## src/rtl/instr_fetch_unit.sv

```systemverilog
// Instruction fetch unit: a two-state FETCH/ISSUE sequencer that reads one
// instruction word from memory, holds it for decode until retired, then
// computes the next PC (sequential, taken branch, or J-type jump).
module instr_fetch_unit #(
  parameter logic [31:0] RESET_PC = 32'h0000_0000
) (
  input  logic        clk,
  input  logic        rst_n,
  output logic        imem_req,
  output logic [31:0] imem_addr,
  input  logic        imem_ack,
  input  logic [31:0] imem_rdata,
  output logic        instr_valid,
  input  logic        instr_ready,
  output logic [31:0] instr,
  output logic [5:0]  op_code,
  output logic [31:0] pc_plus4,
  input  logic        Branch,
  input  logic        Jump,
  input  logic        br_cond
);

  typedef enum logic {
    FETCH = 1'b0,
    ISSUE = 1'b1
  } state_t;

  // The PC is kept word-aligned even if RESET_PC is given unaligned.
  localparam logic [31:0] RESET_PC_ALIGNED = {RESET_PC[31:2], 2'b00};

  state_t      state_q, state_d;
  logic [31:0] pc_q, pc_d;
  logic [31:0] instr_q, instr_d;
  // run_q holds the request off during the first cycle after reset release,
  // so imem_req first rises on the first clock edge once rst_n is high.
  logic        run_q, run_d;

  logic [31:0] pc_plus4_w;
  logic [31:0] br_offset;
  logic [31:0] next_pc;

  assign pc_plus4_w = pc_q + 32'd4;
  assign br_offset  = {{14{instr_q[15]}}, instr_q[15:0], 2'b00};

  // Next-PC selection used at retire: jump beats branch, branch only if taken.
  always_comb begin
    next_pc = pc_plus4_w;
    if (Jump) begin
      next_pc = {pc_plus4_w[31:28], instr_q[25:0], 2'b00};
    end else if (Branch && br_cond) begin
      next_pc = pc_plus4_w + br_offset;
    end
  end

  // Next-state and output logic for the FETCH/ISSUE sequencer.
  always_comb begin
    state_d     = state_q;
    pc_d        = pc_q;
    instr_d     = instr_q;
    run_d       = 1'b1;
    imem_req    = 1'b0;
    instr_valid = 1'b0;
    unique case (state_q)
      FETCH: begin
        imem_req = run_q;
        // An ack is only meaningful while a request is actually outstanding.
        if (run_q && imem_ack) begin
          instr_d = imem_rdata;
          state_d = ISSUE;
        end
      end
      ISSUE: begin
        instr_valid = 1'b1;
        // Branch/Jump/br_cond are only looked at here, on the retire cycle.
        if (instr_ready) begin
          pc_d    = next_pc;
          state_d = FETCH;
        end
      end
    endcase
  end

  // State registers with asynchronous active-low reset.
  always_ff @(posedge clk or negedge rst_n) begin
    if (!rst_n) begin
      state_q <= FETCH;
      pc_q    <= RESET_PC_ALIGNED;
      instr_q <= 32'h0000_0000;
      run_q   <= 1'b0;
    end else begin
      state_q <= state_d;
      pc_q    <= pc_d;
      instr_q <= instr_d;
      run_q   <= run_d;
    end
  end

  assign imem_addr = pc_q;
  assign instr     = instr_q;
  assign op_code   = instr_q[31:26];
  assign pc_plus4  = pc_plus4_w;

endmodule

```

## config.mk

```make
export PLATFORM = ihp-sg13g2
export DESIGN_NAME = instr_fetch_unit
export DESIGN_NICKNAME = d
export VERILOG_FILES = /design/src/rtl/instr_fetch_unit.sv
export SDC_FILE = /design/constraint.sdc
export NUM_CORES = 1
export LEC_CHECK = 0
export BUFFER_PORTS_ARGS = -buffer_cell sg13g2_buf_2
export CORE_MARGIN = 35
export CORE_UTILIZATION = 40
export DETAILED_ROUTE_END_ITERATION = 10
export HOLD_SLACK_MARGIN = 0.02
export SLEW_MARGIN = 20
export SYNTH_ARGS = -nofsm -noshare
export SYNTH_HDL_FRONTEND = slang
export SYNTH_SLANG_ARGS = --single-unit
```

## constraint.sdc

```tcl
create_clock -name clk -period 5.2 [get_ports clk]
set_input_delay 0.52 -clock clk [delete_from_list [all_inputs] [get_ports clk]]
set_output_delay 0.52 -clock clk [all_outputs]
set_load 0.02 [all_outputs]
```

==> impl_metrics.py, run 1 <==
metrics = {
    "cells_and_area": {
        "seqCellArea_um2": 3140,
        "drive_gt1_share_pct": 17.7,
        "nets": 978,
        "instances_no_fill": 937,
        "multi_input_comb_area_um2": 6370,
        "n_antenna_cell": 0,
        "fillers": 1623,
        "areaGrowthSynthToFinish_pct": 15.9,
    },
    "timing": {
        "setup-violations-final": 0,
        "relSlewSlack_pct": 81.0,
        "final.period_utilization_pct": 58.4,
        "max_freq_ghz": 0.330,
        "fin_skew_ns": 0.00752,
        "drv_fanout": 1,
        "tightest_slew_ns": 0.477,
        "rsz0062_at_grt": "no",
        "fin_crit_ns": 3.03,
        "drv_slew": 0,
        "finalSetupTns_ns": 0,
        "hold_viol": 0,
    },
    "routing": {
        "num_vias": 6115,
        "drc": 0,
        "ant_nets": 0,
        "viasPerCell": 6.53,
        "wirelength_um": 28900,
        "wl_per_cell_um": 30.9,
        "firstDrtPassIters": 5,
        "drt-initial-drc-count": 286,
    },
    "synthesis": {
        "syn_area_um2": 10600,
        "ys_ff_latch": 64,
        "seq_area_frac_synth_pct": 29.5,
        "netlist_instances": 798,
        "avgSynthCellArea_um2": 13.3,
        "synth.distinct_cells": 38,
        "yosys_warnings": 1,
        "ys.flop_type": "dfrbpq_1",
    },
    "clock_network": {
        "cts_buffer_depth": 2,
        "cts_tree": "done",
        "clock-sinks": 64,
        "cts_hold_buf": 0,
        "cts_root_buffer": "buf_8",
        "cts_made_buffers": 17,
        "htree_num_levels": 4,
        "clk_latency_ns": 0.30,
        "clk_pin_slew_worst_paths_ns": 0.03,
        "cts_resized": 0,
        "post-cts-setup-buffers": 0,
    },
    "min_path": {
        "hp-start": "imem_addr[7]$_DFFE_PN0P_",
        "worst_hold_path_type": "reg -> reg",
        "whs_endpoint": "imem_addr[7]$_DFFE_PN0P_",
        "hold_depth": 2,
    },
    "worst_setup_path": {
        "start_kind": "flip-flop",
        "crit_top_cell": "buf_1",
        "rr_worst_depth": 12,
        "path_cells": "buf_1, and4_1, buf_1, and4_1, buf_1, nand4_1, nor2_1, and2_1, nand3_1, xnor2_1, buf_2",
        "cp_slowest_cell": "nor2_1",
        "r2r_start": "imem_addr[5]$_DFFE_PN0P_",
        "slowest_delay_ns": 0.30,
        "cp-end-kind": "output pin",
        "arrival_ns": 2.51,
        "path_max_fanout": 8,
        "path_class": "reg -> out",
        "r2r_slack_ns": 2.35,
        "r2r-end": "imem_addr[17]$_DFFE_PN0P_",
        "worst_ep_required_time_ns": 4.68,
    },
    "global_routing": {
        "grt_max_degree": 17,
        "grt_usage_pct": 6.92,
        "grt_pass1_vias": 5984,
        "antenna_found_initial": 0,
        "grt.overflow.total": 0,
        "grt_pass1_wl_um": 43000,
    },
    "run_status": {
        "status": "complete, but fails checks",
        "violations": "fanout limit",
    },
    "floorplanning": {
        "tap_cells": 0,
        "io_pins": 143,
        "core_area_um2": 25800,
        "fp-row-count": 42,
        "die_y_um": 233,
        "die_area_um2": 54300,
        "die_w_um": 233,
        "initial_core_util_pct": 41.2,
    },
    "pwr": {
        "vdd_drop_max_uv": 2560,
        "leakage_nw": 896,
        "power_density_nw_per_um2": 223,
    },
    "flow_run": {
        "maxCapViolations": 0,
    },
    "placed_design": {
        "post-dp-hpwl_um": 23800,
        "io_buffers": 138,
        "gp_congestion": 0.547,
        "place_inst": 920,
    },
}
[report_power, final]
group,internal [W],switching (W)
clock network,0.000460,0.000179
logic,0.000450,0.000715
registers,0.000835,0.000104
[final cells by class]
type / instances / share of cell area, %
Clock buffer: 17 / 6.08
Tie cell: 5 / 0.294
Inverter: 42 / 1.90
Sequential cell: 64 / 25.4
Multi-Input combinational cell: 595 / 51.7
Timing Repair Buffer: 214 / 14.6
[worst max-delay path, delay by kind of cell (launching register included)]
kind          cells  cell delay (ns)
xor+xnor          1             0.11
simple gates      6             1.30
buf+inv           4             0.62
flops             1             0.18
[synth_stat cells (8+ instances only)]
cell type	instances	area [um^2]
buf_8	9	212
nand2b_1	8	72.6
nand4_1	27	294
o21ai_1	72	653
a21oi_1	37	336
buf_1	73	530
inv_1	41	223
nand2_1	87	631
dfrbpq_1	64	3140
a221oi_1	15	218
mux2_1	58	1050
nor4_1	20	218
nand3_1	56	508
xnor2_1	27	392
nor3_1	22	200
and2_1	23	209
a21o_1	18	229
a22oi_1	13	141
nor2_1	50	363
and4_1	12	174
or2_1	9	81.6
buf_2	9	81.6
[worst max-delay path by stage]
stage / start / end / slack (ns) / depth (start not counted)
floorplan: imem_addr[5]$_DFFE_PN0P_ / pc_plus4[31] / 2.89 / 12
global placement: imem_addr[2]$_DFFE_PN0P_ / imem_addr[30]$_DFFE_PN0P_ / 2.47 / 13
detailed placement: imem_addr[5]$_DFFE_PN0P_ / imem_addr[28]$_DFFE_PN0P_ / 2.40 / 12
CTS: imem_addr[2]$_DFFE_PN0P_ / pc_plus4[31] / 2.13 / 11
global route: imem_addr[2]$_DFFE_PN0P_ / pc_plus4[31] / 1.92 / 11
finish: imem_addr[2]$_DFFE_PN0P_ / pc_plus4[31] / 2.17 / 11
[layout by cell type (no fill, tap or decap)]
master,n
nor2_1,50
buf_2,138
tielo,4
or4_1,4
inv_1,41
a21o_1,18
and2_1,23
mux4_1,2
nand4_1,27
buf_8,1
inv_4,1
xnor2_1,27
nor3_1,22
nor3_2,3
or3_1,3
tiehi,1
a221oi_1,15
nand2b_1,8
xor2_1,7
buf_1,76
dfrbpq_1,64
nand2_1,87
and3_1,7
nand3_1,56
and4_1,12
nand3b_1,3
nor4_2,2
a22oi_1,13
a21oi_1,37
nor2_2,2
o21ai_1,72
a21oi_2,2
nor2b_1,5
mux2_1,58
or2_1,9
nor4_1,20
buf_16,16
and3_2,1
[registers in the layout, indices dropped and copies added (netlist names)]
signal	count
imem_addr	30
instr	32
run_q	1
state_q	1
[through the flow]
stage | utilization (%) | total power (W) | hold WS, ns | instance area (um^2) | worst slack [ns]
floorplan | - | 0.00179 | 0.349 | 10700 | 2.89
global placement | 44.8 | 0.00211 | 0.284 | 11600 | 2.47
detailed placement | 44.8 | 0.00212 | 0.289 | 11600 | 2.40
CTS | 47.7 | 0.00277 | 0.297 | 12300 | 2.13
global route | 47.7 | 0.00291 | 0.310 | 12300 | 1.92
finish | 47.7 | 0.00274 | 0.291 | 12300 | 2.17
[per-layer routing]
layer   up-vias  routed length, um  global-route usage (%)
Metal1     3113                  -                       -
Metal2     2833              13800                    15.7
Metal3      165              14200                    12.3
Metal4        4                920                       0
Metal5        -                 48                       0
[cell families after synthesis]
logic type / after synthesis / share of synthesized area [%]
AO/OA/AOI/OAI: 157 / 15.1
AND/OR/NAND/NOR: 344 / 29.6
other: 2 / 0.136
multiplexers: 60 / 10.6
flip-flops: 64 / 29.5
buffers and inverters: 137 / 10.5
XOR/XNOR: 34 / 4.64
Power figures use the tool's default switching activity.
==> run 2, diff against run 1 <==
==> constraint.sdc (replaced) <==
create_clock -name clk -period 2.6 [get_ports clk]
set_input_delay 0.26 -clock clk [delete_from_list [all_inputs] [get_ports clk]]
set_output_delay 0.26 -clock clk [all_outputs]
set_load 0.02 [all_outputs]
==> run 2 against run 1 <==
The run still ends with fanout limit unresolved. Register-to-register slack worse by 2.1 ns. Largest cell class unchanged. Critical endpoint is now imem_addr[30]$_DFFE_PN0P_. Routed wire length is 2.7% higher. Global-route usage up 0.15 points. Die area stayed put. First-iteration DRC count up 14%. Clock skew rose by 0.0054 ns. Critical path depth is 3 higher. Sequential cell count stayed put.
==> impl_metrics.py, run 2 (synthesis gave the netlist of run 1 again) <==
metrics = {
    "floorplanning": {
        "core_area_um2": 25800,
        "tap_cells": 0,
        "die_area_um2": 54300,
        "io_pins": 143,
        "die_y_um": 233,
        "initial_core_util_pct": 41.2,
        "fp-row-count": 42,
        "die_w_um": 233,
    },
    "global_routing": {
        "grt.overflow.total": 0,
        "grt_pass1_vias": 5998,
        "grt_max_degree": 17,
        "antenna_found_initial": 0,
        "grt_pass1_wl_um": 43500,
        "grt_usage_pct": 7.06,
    },
    "routing": {
        "drt-metal2-wl_um": 14100,
        "drt-initial-drc-count": 327,
        "drc": 0,
        "firstDrtPassIters": 4,
        "wl_per_cell_um": 30.9,
        "num_vias": 6176,
        "wirelength_um": 29700,
        "route.metal4.wl_um": 1130,
        "metal3_wirelength_um": 14400,
        "viasPerCell": 6.42,
        "ant_nets": 0,
    },
    "worst_setup_path": {
        "slowest_delay_ns": 0.30,
        "arrival_ns": 2.57,
        "r2r-end": "imem_addr[30]$_DFFE_PN0P_",
        "path_max_fanout": 8,
        "path_class": "reg -> reg",
        "rr_worst_depth": 14,
        "r2r_slack_ns": 0.20,
        "cp-end-kind": "flip-flop",
        "start_kind": "flip-flop",
        "r2r_start": "imem_addr[3]$_DFFE_PN0P_",
        "cp_slowest_cell": "a221oi_1",
        "path_cells": "and4_1, buf_2, and4_1, nor2_1, a21o_1, a221oi_1, a21oi_2, buf_1, buf_2, buf_1, a21oi_2, nor2b_1, a221oi_1, xnor2_1",
        "worst_ep_required_time_ns": 2.77,
    },
    "cells_and_area": {
        "instances_no_fill": 962,
        "areaGrowthSynthToFinish_pct": 17.9,
        "nets": 1003,
        "seqCellArea_um2": 3140,
        "drive_gt1_share_pct": 18.1,
        "fillers": 1582,
        "largest_register_ffs": 32,
        "multi_input_comb_area_um2": 6380,
        "layout_commonest_cell": "buf_2",
        "final_cell_mix": "buf_2, buf_1, nand2_1",
        "n_antenna_cell": 0,
    },
    "timing": {
        "max_freq_ghz": 0.418,
        "final.period_utilization_pct": 92.1,
        "tightest_slew_ns": 0.342,
        "drv_fanout": 1,
        "fin_crit_ns": 2.40,
        "finalSetupTns_ns": 0,
        "relSlewSlack_pct": 86.4,
        "rsz0062_at_grt": "no",
        "setup-violations-final": 0,
        "worst_slack_ns": 0.205,
        "hold_viol": 0,
        "drv_slew": 0,
        "fin_skew_ns": 0.0129,
    },
    "clock_network": {
        "cts_buffer_depth": 2,
        "clk_pin_slew_worst_paths_ns": 0.03,
        "cts_root_buffer": "buf_8",
        "htree_num_levels": 4,
        "clock-sinks": 64,
        "cts_made_buffers": 17,
        "cts_tree": "done",
        "clk_latency_ns": 0.30,
    },
    "min_path": {
        "worst_hold_path_type": "in -> reg",
        "whs_endpoint": "state_q$_DFF_PN0_",
        "hp-start": "instr_ready",
        "hold_depth": 2,
    },
    "placed_design": {
        "gp_congestion": 0.546,
        "place_inst": 937,
        "io_buffers": 138,
        "post-dp-hpwl_um": 24400,
        "dp_slack_ns": 0.146,
    },
    "flow_run": {
        "maxCapViolations": 0,
    },
    "pwr": {
        "vdd_drop_max_uv": 8870,
        "power_density_nw_per_um2": 443,
        "leakage_nw": 896,
    },
    "run_status": {
        "violations": "fanout limit",
        "status": "complete, but fails checks",
    },
}
run 2: repair_timing:
action,in CTS,in global routing
hold buffers,0,0
setup endpoints to repair,0,6
setup buffers,0,8
endpoints found under the hold margin,0,0
gates resized for setup,0,2
run 2: area by class of cell:
type                            instances  area share, %
Clock buffer                           17           5.97
Inverter                               42           1.87
Multi-Input combinational cell        595           50.9
Timing Repair Buffer                  239           16.0
Sequential cell                        64           25.0
Tie cell                                5          0.289
run 2: stage by stage:
step	hold slack (ns)	area (um^2)	util, %	total power (W)
finish	0.115	12500	48.6	0.00555
detailed placement	0.323	11700	45.3	0.00427
floorplan	0.341	10700	-	0.00358
global route	0.0861	12500	48.6	0.00589
CTS	0.0955	12500	48.2	0.00558
global placement	0.316	11700	45.3	0.00425
run 2: metal layers:
| layer | vias to the layer above | GRT usage [%] | share of wire [%] |
|---|---|---|---|
| Metal4 | 0 | 0.0392 | 3.8 |
| Metal5 | - | 0 | 0 |
| Metal2 | 2827 | 16.0 | 48 |
| Metal1 | 3158 | - | - |
| Metal3 | 191 | 12.5 | 49 |
run 2: worst max-delay path by stage:
stage                                  start                         to  slack (ns)  depth (start not counted)
CTS                 imem_addr[3]$_DFFE_PN0P_  imem_addr[30]$_DFFE_PN0P_        0.12                         13
detailed placement  imem_addr[3]$_DFFE_PN0P_  imem_addr[30]$_DFFE_PN0P_        0.15                         13
global placement    imem_addr[3]$_DFFE_PN0P_  imem_addr[30]$_DFFE_PN0P_        0.17                         10
finish              imem_addr[3]$_DFFE_PN0P_  imem_addr[30]$_DFFE_PN0P_        0.20                         14
global route        imem_addr[3]$_DFFE_PN0P_  imem_addr[30]$_DFFE_PN0P_        0.03                         13
floorplan           imem_addr[5]$_DFFE_PN0P_  imem_addr[20]$_DFFE_PN0P_        0.44                         16
run 2: critical path, delay by kind of cell (launching register included):
kind,cells,cell delay [ns]
flops,1,0.25
compound gates,5,0.81
simple gates,4,0.55
buf+inv,4,0.53
xor+xnor,1,0.12
run 2: power by group:
| group | internal (W) | switching, W | total, W |
|---|---|---|---|
| registers | 0.00167 | 0.000212 | 0.00188 |
| clock network | 0.000920 | 0.000367 | 0.00129 |
| logic | 0.000931 | 0.00145 | 0.00238 |
==> run 3, diff against run 2 <==
--- a/config.mk
+++ b/config.mk
@@ -5,11 +5,13 @@
 export SDC_FILE = /design/constraint.sdc
 export NUM_CORES = 1
 export LEC_CHECK = 0
+export ABC_AREA = 1
 export BUFFER_PORTS_ARGS = -buffer_cell sg13g2_buf_2
 export CORE_MARGIN = 35
-export CORE_UTILIZATION = 40
+export CORE_UTILIZATION = 49
 export DETAILED_ROUTE_END_ITERATION = 10
 export HOLD_SLACK_MARGIN = 0.02
+export PLACE_DENSITY = 0.79
 export SLEW_MARGIN = 20
 export SYNTH_ARGS = -nofsm -noshare
 export SYNTH_HDL_FRONTEND = slang
==> constraint.sdc (replaced) <==
create_clock -name clk -period 2.13 [get_ports clk]
set_input_delay 0.213 -clock clk [delete_from_list [all_inputs] [get_ports clk]]
set_output_delay 0.213 -clock clk [all_outputs]
set_load 0.02 [all_outputs]
==> run 3 against run 2 <==
The flow finishes with violations (fanout limit, setup timing). Worst hold slack got worse by 0.060 ns. Design area rose by 0.25%. Via count grew 0.53%. Sequential cell count unchanged. Clock skew fell by 0.00054 ns. Highest routed layer is now Metal5.
==> impl_metrics.py, run 3 <==
metrics = {
    "cells_and_area": {
        "areaGrowthSynthToFinish_pct": 57.1,
        "fillers": 668,
        "final_cell_mix": "buf_1, buf_2, inv_1",
        "layout_commonest_cell": "buf_1",
        "nets": 1095,
        "largest_register_ffs": 32,
        "instances_no_fill": 1068,
        "n_antenna_cell": 0,
        "drive_gt1_share_pct": 28.9,
    },
    "placed_design": {
        "gp_congestion": 0.528,
        "dp_slack_ns": -0.797,
        "post-dp-hpwl_um": 20500,
        "io_buffers": 138,
        "place_inst": 958,
    },
    "clock_network": {
        "cts_root_buffer": "buf_4",
        "cts_buffer_depth": 2,
        "cts_tree": "done",
        "clk_pin_slew_worst_paths_ns": 0.03,
        "clock-sinks": 64,
        "htree_num_levels": 4,
        "clk_latency_ns": 0.34,
        "cts_made_buffers": 17,
    },
    "worst_setup_path": {
        "cp_top_family": "simple AND/OR/NAND/NOR gates",
        "cp_slowest_cell": "dfrbpq_2",
        "r2r_slack_ns": -1.16,
        "crit_buf_inv": 9,
        "worst_ep_required_time_ns": 2.34,
        "path_max_fanout": 3,
        "start_kind": "flip-flop",
        "r2r_start": "imem_addr[3]$_DFFE_PN0P_",
        "crit_top_cell": "nand3_1",
        "rr_worst_depth": 35,
        "arrival_ns": 3.50,
        "cp-end-kind": "flip-flop",
        "r2r-end": "imem_addr[31]$_DFFE_PN0P_",
        "path_class": "reg -> reg",
        "slowest_delay_ns": 0.19,
    },
    "synthesis": {
        "avgSynthCellArea_um2": 12.9,
        "ys_ff_latch": 64,
        "synth_top_cell_by_area": "dfrbpq_1",
        "netlist_instances": 620,
        "yosysMostFrequentCell": "nand2_1",
        "synthTopCellsByCount": "nand2_1, inv_1, dfrbpq_1, nor2_1, o21ai_1",
        "yosysTopAreaCellShare_pct": 39.2,
        "yosys-top-cells-area": "dfrbpq_1, nand2_1, xnor2_1",
        "syn_area_um2": 8000,
        "synth.distinct_cells": 30,
        "seq_area_frac_synth_pct": 39.2,
        "ys.flop_type": "dfrbpq_1",
        "yosys_warnings": 1,
    },
    "timing": {
        "relSlewSlack_pct": 79.5,
        "setup-violations-final": 33,
        "fin_skew_ns": 0.0123,
        "tightest_slew_ns": 0.515,
        "finalSetupTns_ns": -20.72,
        "hold_viol": 0,
        "fin_crit_ns": 3.29,
        "rsz0062_at_grt": "yes",
        "max_freq_ghz": 0.304,
        "drv_fanout": 1,
        "worst_slack_ns": -1.16,
        "final.period_utilization_pct": 154,
        "drv_slew": 0,
    },
    "routing": {
        "viasPerCell": 5.81,
        "drc": 0,
        "wl_per_cell_um": 27.2,
        "num_vias": 6209,
        "ant_nets": 0,
        "drt-initial-drc-count": 476,
        "firstDrtPassIters": 5,
        "wirelength_um": 29000,
    },
    "run_status": {
        "violations": "fanout limit, setup timing",
        "status": "complete, but fails checks",
    },
    "floorplanning": {
        "core_area_um2": 15900,
        "fp-row-count": 33,
        "die_w_um": 198,
        "die_y_um": 198,
        "initial_core_util_pct": 50.3,
        "die_area_um2": 39100,
        "tap_cells": 0,
        "io_pins": 143,
    },
    "pwr": {
        "power_density_nw_per_um2": 579,
        "leakage_nw": 319,
        "vdd_drop_max_uv": 15900,
    },
    "min_path": {
        "whs_endpoint": "instr[8]$_DFFE_PN0P_",
        "worst_hold_path_type": "in -> reg",
        "hp-start": "imem_rdata[8]",
        "hold_depth": 3,
    },
    "global_routing": {
        "grt_pass1_wl_um": 40600,
        "grt_max_degree": 17,
        "grt_pass1_vias": 5681,
        "grt_usage_pct": 9.17,
        "grt.overflow.total": 0,
        "antenna_found_initial": 0,
    },
    "flow_run": {
        "maxCapViolations": 0,
    },
}
## run 3: changes by cell type in the layout (fill, tap and decap cells not counted), moves of 26 or more
cell | previous run | this run
buf_1 | 95 | 270
nand2_2 | 0 | 47
mux2_1 | 58 | 14
inv_1 | 41 | 78
nand3_1 | 56 | 29
buf_8 | 2 | 37
nand4_1 | 27 | 1
## run 3: worst max path at each step
stage / from / endpoint / slack, ns / cells after the start
floorplan: imem_addr[2]$_DFFE_PN0P_ / imem_addr[30]$_DFFE_PN0P_ / -1.06 / 32
global placement: imem_addr[3]$_DFFE_PN0P_ / imem_addr[31]$_DFFE_PN0P_ / -0.55 / 36
detailed placement: imem_addr[2]$_DFFE_PN0P_ / imem_addr[31]$_DFFE_PN0P_ / -0.80 / 35
CTS: imem_addr[3]$_DFFE_PN0P_ / pc_plus4[31] / -0.79 / 27
global route: imem_addr[3]$_DFFE_PN0P_ / imem_addr[31]$_DFFE_PN0P_ / -1.41 / 35
finish: imem_addr[3]$_DFFE_PN0P_ / imem_addr[31]$_DFFE_PN0P_ / -1.16 / 35
## run 3: per-stage QoR
stage | hold slack [ns] | instance area, um^2 | util, % | total power (W)
2_1_floorplan | 0.294 | 8140 | - | 0.00394
3_3_place_gp | 0.298 | 10800 | 67.9 | 0.00524
3_5_place_dp | 0.315 | 10800 | 67.9 | 0.00539
4_1_cts | 0.0343 | 12100 | 76.1 | 0.00680
5_1_grt | 0.0249 | 12600 | 79.0 | 0.00771
6_report | 0.0548 | 12600 | 79.0 | 0.00729
## run 3: layout make-up
| cell class | instances | area (um^2) | share of cell area (%) |
|---|---|---|---|
| flip-flops and latches | 64 | 3140 | 25.0 |
| clock buffers | 31 | 494 | 3.92 |
| inverters | 96 | 566 | 4.50 |
| tie cells | 5 | 36.3 | 0.289 |
| repair buffers | 447 | 4010 | 31.9 |
| multi-input cells | 425 | 4330 | 34.5 |
## run 3: cell families after synthesis
family	count (synthesis)	share of synthesized area, %
flops	64	39.2
other cells	2	0.181
mux	14	3.17
buf+inv	129	9.84
xor+xnor	43	7.80
compound gates	133	16.3
simple gates	235	23.5
## run 3: report_power, final
part	total (W)	internal (W)	switching, W
Combinational	0.00404	0.00184	0.00220
Sequential	0.00221	0.00204	0.000177
Clock	0.00103	0.000640	0.000393
## run 3: worst register-to-register path, delay by kind of cell, from the launching register on
| kind | cells | stage delay, ns |
|---|---|---|
| flops | 1 | 0.19 |
| buf+inv | 9 | 0.61 |
| xor+xnor | 1 | 0.16 |
| simple gates | 25 | 2.21 |
## run 3: timing repair
item,CTS,global route
hold buffers,1,2
pin swaps,20,53
endpoints found under the setup margin,31,38
resized for setup,42,93
setup buffers,74,85
endpoints found under the hold margin,1,2
## run 3: metal layers
metal   track usage (%)  wire [um]
Metal3             13.0      11100
Metal2             24.1      14600
Metal4            0.836       3200
Metal5                0         41
